[src/rtl/wave_sequencer_if.sv]
// Sample stream from the wave sequencer to its downstream consumer (DAC/PWM).
// A sample transfers on any clock edge where sample_valid and sample_ready are both high.
interface wave_sequencer_if;
  logic [7:0] sample_out;
  logic       sample_valid;
  logic       sample_ready;

  modport master (output sample_out, output sample_valid, input sample_ready);
  modport slave  (input sample_out, input sample_valid, output sample_ready);
endinterface

[src/rtl/wave_sequencer.sv]
// Phase-accumulator sequencer for the 8-bit waveform generator: drives count,
// muxes the selected generator output and streams it, in continuous or burst mode.
module wave_sequencer #(
  parameter int PHASE_W = 16,
  parameter int BURST_W = 8
) (
  input  logic               clock,
  input  logic               reset,
  input  logic               start,
  input  logic               stop,
  input  logic [PHASE_W-1:0] freq_word,
  input  logic [2:0]         wave_sel,
  input  logic [BURST_W-1:0] burst_len,
  input  logic [7:0]         square,
  input  logic [7:0]         triangle,
  input  logic [7:0]         reciprocal,
  input  logic [7:0]         sin,
  input  logic [7:0]         full,
  input  logic [7:0]         half,
  output logic [7:0]         count,
  wave_sequencer_if.master   stream,
  output logic               busy,
  output logic               done,
  output logic [BURST_W-1:0] periods_done,
  output logic [1:0]         state_dbg
);

  typedef enum logic [1:0] {IDLE = 2'd0, RUN = 2'd1, FINISH = 2'd2} state_t;

  state_t               state_q, state_d;
  logic [PHASE_W-1:0]   phase_q;
  logic [PHASE_W-1:0]   freq_q;
  logic [2:0]           sel_q;
  logic [BURST_W-1:0]   burst_q;
  logic                 stop_pending;
  logic [7:0]           sample_q;
  logic                 valid_q;
  logic                 done_q;
  logic [BURST_W-1:0]   periods_q;

  logic [PHASE_W:0]     phase_sum;
  logic [BURST_W:0]     periods_inc;
  logic                 step;
  logic                 wrap;
  logic                 last_period;
  logic                 finish_ok;
  logic [7:0]           wave;

  assign phase_sum   = {1'b0, phase_q} + {1'b0, freq_q};
  assign periods_inc = {1'b0, periods_q} + (BURST_W+1)'(1);
  assign count       = phase_q[PHASE_W-1 -: 8];

  assign stream.sample_out   = sample_q;
  assign stream.sample_valid = valid_q;
  assign busy                = (state_q != IDLE);
  assign done                = done_q;
  assign periods_done        = periods_q;
  assign state_dbg           = state_q;

  always_comb begin
    wave = 8'd0;
    case (sel_q)
      3'd0:    wave = square;
      3'd1:    wave = triangle;
      3'd2:    wave = reciprocal;
      3'd3:    wave = sin;
      3'd4:    wave = full;
      3'd5:    wave = half;
      default: wave = 8'd0;
    endcase
  end

  always_ff @(posedge clock or posedge reset) begin
    if (reset) state_q <= IDLE;
    else       state_q <= state_d;
  end

  // A step advances the phase whenever the output register is free or being drained.
  always_comb begin
    state_d     = state_q;
    step        = 1'b0;
    wrap        = 1'b0;
    last_period = 1'b0;
    finish_ok   = 1'b0;
    case (state_q)
      IDLE: begin
        if (start) state_d = RUN;
      end
      RUN: begin
        step        = !(valid_q && !stream.sample_ready);
        wrap        = step && phase_sum[PHASE_W];
        last_period = (burst_q != '0) && (periods_inc == {1'b0, burst_q});
        if (wrap && (stop_pending || last_period)) state_d = FINISH;
      end
      FINISH: begin
        finish_ok = !valid_q || stream.sample_ready;
        if (finish_ok) state_d = IDLE;
      end
      default: state_d = IDLE;
    endcase
  end

  always_ff @(posedge clock or posedge reset) begin
    if (reset) begin
      phase_q      <= '0;
      freq_q       <= '0;
      sel_q        <= '0;
      burst_q      <= '0;
      stop_pending <= 1'b0;
      sample_q     <= '0;
      valid_q      <= 1'b0;
      done_q       <= 1'b0;
      periods_q    <= '0;
    end else begin
      done_q <= 1'b0;
      case (state_q)
        IDLE: begin
          if (start) begin
            freq_q       <= freq_word;
            sel_q        <= wave_sel;
            burst_q      <= burst_len;
            phase_q      <= '0;
            periods_q    <= '0;
            stop_pending <= 1'b0;
          end
        end
        RUN: begin
          if (stop) stop_pending <= 1'b1;
          if (step) begin
            sample_q <= wave;
            valid_q  <= 1'b1;
            phase_q  <= phase_sum[PHASE_W-1:0];
            // Reconfiguration only takes effect at a period boundary.
            if (wrap) begin
              if (!(&periods_q)) periods_q <= periods_q + BURST_W'(1);
              freq_q <= freq_word;
              sel_q  <= wave_sel;
            end
          end
        end
        FINISH: begin
          if (valid_q && stream.sample_ready) valid_q <= 1'b0;
          if (finish_ok) begin
            done_q       <= 1'b1;
            phase_q      <= '0;
            stop_pending <= 1'b0;
          end
        end
        default: ;
      endcase
    end
  end

endmodule

[src/flat_wrapper.sv]
// flat-port wrapper written by rule: the top's interface ports become plain ports
module wave_sequencer_flat 
#(
  parameter int PHASE_W = 16,
  parameter int BURST_W = 8
)
  (clock, reset, start, stop, freq_word, wave_sel, burst_len, square, triangle, reciprocal, sin, full, half, count, busy, done, periods_done, state_dbg, stream_sample_out, stream_sample_valid, stream_sample_ready);
  wave_sequencer_if stream_i ();
  input  logic clock;
  input  logic reset;
  input  logic start;
  input  logic stop;
  input  logic [PHASE_W-1:0] freq_word;
  input  logic [2:0] wave_sel;
  input  logic [BURST_W-1:0] burst_len;
  input  logic [7:0] square;
  input  logic [7:0] triangle;
  input  logic [7:0] reciprocal;
  input  logic [7:0] sin;
  input  logic [7:0] full;
  input  logic [7:0] half;
  output logic [7:0] count;
  output logic busy;
  output logic done;
  output logic [BURST_W-1:0] periods_done;
  output logic [1:0] state_dbg;
  output wire logic [$bits(stream_i.sample_out)-1:0] stream_sample_out;
  output wire logic [$bits(stream_i.sample_valid)-1:0] stream_sample_valid;
  input wire logic [$bits(stream_i.sample_ready)-1:0] stream_sample_ready;
  assign stream_sample_out = stream_i.sample_out;
  assign stream_sample_valid = stream_i.sample_valid;
  assign stream_i.sample_ready = stream_sample_ready;
  wave_sequencer #(.PHASE_W(PHASE_W), .BURST_W(BURST_W)) u_core (.clock(clock), .reset(reset), .start(start), .stop(stop), .freq_word(freq_word), .wave_sel(wave_sel), .burst_len(burst_len), .square(square), .triangle(triangle), .reciprocal(reciprocal), .sin(sin), .full(full), .half(half), .count(count), .stream(stream_i), .busy(busy), .done(done), .periods_done(periods_done), .state_dbg(state_dbg));
endmodule
[config.mk]
export PLATFORM = asap7
export DESIGN_NAME = wave_sequencer_flat
export DESIGN_NICKNAME = d
export VERILOG_FILES = /design/src/rtl/wave_sequencer_if.sv /design/src/rtl/wave_sequencer.sv /design/src/flat_wrapper.sv
export SDC_FILE = /design/constraint.sdc
export NUM_CORES = 1
export LEC_CHECK = 0
export ABC_CLOCK_PERIOD_IN_PS = 1113
export BUFFER_PORTS_ARGS = -buffer_cell BUFx4_ASAP7_75t_R
export CAP_MARGIN = 10
export CORE_MARGIN = 1
export CORE_UTILIZATION = 60
export CORNER = WC
export CTS_CLUSTER_SIZE = 24
export DETAILED_ROUTE_END_ITERATION = 10
export PLACE_DENSITY = 0.93
export SYNTH_ARGS = -nofsm -noshare
export SYNTH_HDL_FRONTEND = slang
export SYNTH_SLANG_ARGS = --single-unit
[constraint.sdc]
# times in ps, capacitances in fF
create_clock -name clock -period 1113 [get_ports clock]
set_input_delay 166.95 -clock clock [delete_from_list [all_inputs] [get_ports clock]]
set_output_delay 166.95 -clock clock [all_outputs]
set_load 1 [all_outputs]
==> key figures <==
Die
  – Die height: 12.8 µm
  – Die area: 164 µm²
  – Row count: 39
  – Core Region: 113 µm²
  – Initial Util: 61.7%
  – Die X-Extent: 12.8 µm
  – I/O Pins: 109

GRT
  – Total Routing Usage GR: 11.6%
  – Largest net degree at the start of global routing: 49
  – Overflow after GRT: 0
  – First-pass GRT wire length: 2480 µm
  – Number of global-route vias before repair: 5282

Worst hold path
  – Worst Hold Class: reg2reg

Yosys
  – Mean Syn Cell Area: 0.134 µm²
  – Post-synth top cells: DFFASRHQNx1 (64), INVx1 (54), AO21x1 (46)
  – Area share of the largest cell type after synthesis: 34.7%
  – Most repeated cell in the gate-level netlist after synthesis: DFFASRHQNx1
  – Most used DFF post-synth: DFFASRHQNx1
  – Area contributors post-synth: DFFASRHQNx1 (35%), XNOR2x2 (6.0%), AO21x1 (5.8%)
  – Synth cell types: 41
  – Yosys top cell by area: DFFASRHQNx1
  – Synth Cell Area: 69.8 µm²
  – Register area share after synthesis: 34.7%
  – Synth Instances: 522
  – Synth warn: 1
  – Ys async rst share: 100%
  – Register bit total from synthesis: 64

STA
  – Endpoints failing setup: 0
  – Final min period: 749 ps
  – Fin Clk Skew: 7.17 ps
  – Final setup TNS: 0 ps
  – RSZ-0062 raised after global routing: no
  – Final period utilization: 67.3%
  – Pins over their slew limit: 0
  – Final worst slack: 364 ps
  – Slew margin rel.: 7.90%
  – Slew @ Worst Pin: 295 ps
  – Peak Freq: 1330 MHz
  – Final count of hold timing violations: 0

Route
  – Pre-antenna DRT Iters: 4
  – Post-route ant nets: 0
  – Final wirelength: 1570 µm
  – DRC: 0
  – Vias/cell: 7.68
  – Drt wl/cell: 2.10 µm
  – Via count: 5726
  – Initial DRC count: 170

Worst setup path
  – R2R Setup Slk: 364 ps
  – Arrival time at the worst endpoint: 805 ps
  – Critical path class: reg2reg
  – Highest fanout seen on the critical path: 29
  – Crit end category: flip-flop
  – Crit start category: flip-flop
  – CP required: 1168 ps

Final layout
  – Sequential cell area: 24.3 µm²
  – Fin nets: 744
  – Multi-input gate area: 39.7 µm²
  – Syn-to-layout area delta: 20.9%
  – Post-layout util: 74.6%
  – N_diodes: 0
  – Fillers: 541
  – Share of layout cells above drive strength 1: 41.0%

Pwr
  – Cell Int Power: 0.000263 W
  – Power Dens Cells: 5250 mW/mm²
  – Clock Power Share: 8.7%
  – Sequential fraction of design power: 29.0%
  – Psw: 0.000179 W
  – Leak: 859 nW
  – Comb power frac: 62.3%
  – Design Power: 0.000443 W
  – Switching share of power: 40.4%
  – Peak VDD IR: 2.84 mV

Placement
  – Hpwl dp: 1190 µm
  – Pre-CTS setup slack: 384 ps
  – # port buffers: 108
  – Gp weighted congestion: 0.566

Run
  – Max-cap violations: 0

Run status
  – Outcome: finished, final reports clean

Clocking
  – Root Buffer: BUFx4
  – Htree depth: 3
  – CTS buffer count: 9
  – Worst skew pair latency: 91 ps
  – Post-CTS Hold Fix Bufs: 0
  – Sink Count: 64
  – Clock Tree Buf Depth: 2
  – Post-CTS setup buffer count: 0
  – CTS tree: done
  – Worst-path clk slew: 33 ps
  – PostCTS Resize Cnt: 0
## power by group through the flow
stage	combinational [W]	sequential, W	clock (W)
floorplan	0.000255	0.000115	0
global placement	0.000268	0.000128	0
detailed placement	0.000273	0.000129	0
CTS	0.000274	0.000128	0.0000387
global route	0.000287	0.000131	0.0000407
finish	0.000276	0.000128	0.0000384
## per-stage QoR
stage	hold slack, ps	instance area, µm²	instances
floorplan	81.1	72.6	585
global placement	83.9	82.7	730
detailed placement	84.9	82.7	730
CTS	84.8	84.4	746
global route	88.2	84.4	746
finish	83.8	84.4	746
## path summary, 6_finish.rpt
path / start / endpoint / depth (start not counted)
max in group asynchronous: reset / u_core.freq_q[4]$_DFFE_PP0P_ / 3
min in group asynchronous: reset / u_core.stream.sample_out[2]$_DFFE_PP0P_ / 2
worst min register to register: u_core.stream.sample_out[1]$_DFFE_PP0P_ / u_core.stream.sample_out[1]$_DFFE_PP0P_ / 1
worst max register to register: u_core.phase_q[0]$_DFFE_PP0P_ / u_core.periods_done[0]$_DFFE_PP0P_ / 9
worst min-delay path: u_core.stream.sample_out[1]$_DFFE_PP0P_ / u_core.stream.sample_out[1]$_DFFE_PP0P_ / 1
worst max-delay path: u_core.phase_q[0]$_DFFE_PP0P_ / u_core.periods_done[0]$_DFFE_PP0P_ / 9
## final cells by class
type	count	area share, %
clock inverter	4	0.380
clock buffer	12	1.62
multi-input combinational	358	47.0
timing repair buffer	111	13.3
inverter	55	2.90
tie	64	3.32
sequential	64	28.7
tap	78	2.69
## worst max-delay path, stage by stage (launching register included)
cell and delay (ps):
DFFASRHQNx1 107, NOR2x1 37, FAx1 62, MAJx2 60, MAJx2 43, NOR3x1 31
OR2x2 46, AOI21x1 136, OAI21x1 140, AOI22x1 47
## placed cells by master (no fill, tap or decap), drive strengths merged, types with 6 or more instances in the layout
| cell | synthesis | final |
|---|---|---|
| BUF | 44 | 123 |
| DFFASRHQN | 64 | 64 |
| TIEHI | 1 | 64 |
| INV | 55 | 59 |
| AO21 | 46 | 46 |
| NAND2 | 30 | 30 |
| OA211 | 28 | 28 |
| XNOR2 | 28 | 28 |
| OA21 | 27 | 27 |
| OR3 | 26 | 26 |
| NOR2 | 20 | 20 |
| AND2 | 20 | 20 |
| OR2 | 16 | 16 |
| MAJ | 14 | 14 |
| OAI21 | 12 | 12 |
| AO32 | 12 | 12 |
| AO221 | 11 | 11 |
| AO22 | 9 | 9 |
| AND4 | 8 | 8 |
| AND3 | 8 | 8 |
| XOR2 | 7 | 7 |
| AOI21 | 6 | 6 |
## routing by layer
metal | up-vias | GRT usage [%] | wire length, µm
M1 | 2046 | - | -
M2 | 3035 | 24.5 | 474
M3 | 532 | 24.1 | 803
M4 | 111 | 3.59 | 193
M5 | 2 | 4.61 | 96
M6 | 0 | 0 | 0
M7 | - | 0 | 0
## flip-flops by register name, indices dropped and copies added (netlist names)
signal	flops
u_core.phase_q	16
u_core.freq_q	16
u_core.stream.sample_valid	1
u_core.done	1
u_core.stream.sample_out	8
u_core.state_dbg	2
u_core.periods_done	8
u_core.stop_pending	1
u_core.sel_q	3
u_core.burst_q	8
## kinds of logic after synthesis
group / share of synthesized area (%)
AO/OA/AOI/OAI: 26.5
XOR/XNOR: 8.08
adder cells (fa/ha/maj): 2.92
buffers and inverters: 8.35
flip-flops: 34.7
other: 0.0626
AND/OR/NAND/NOR: 19.4
(Power assumes the default switching activity.)
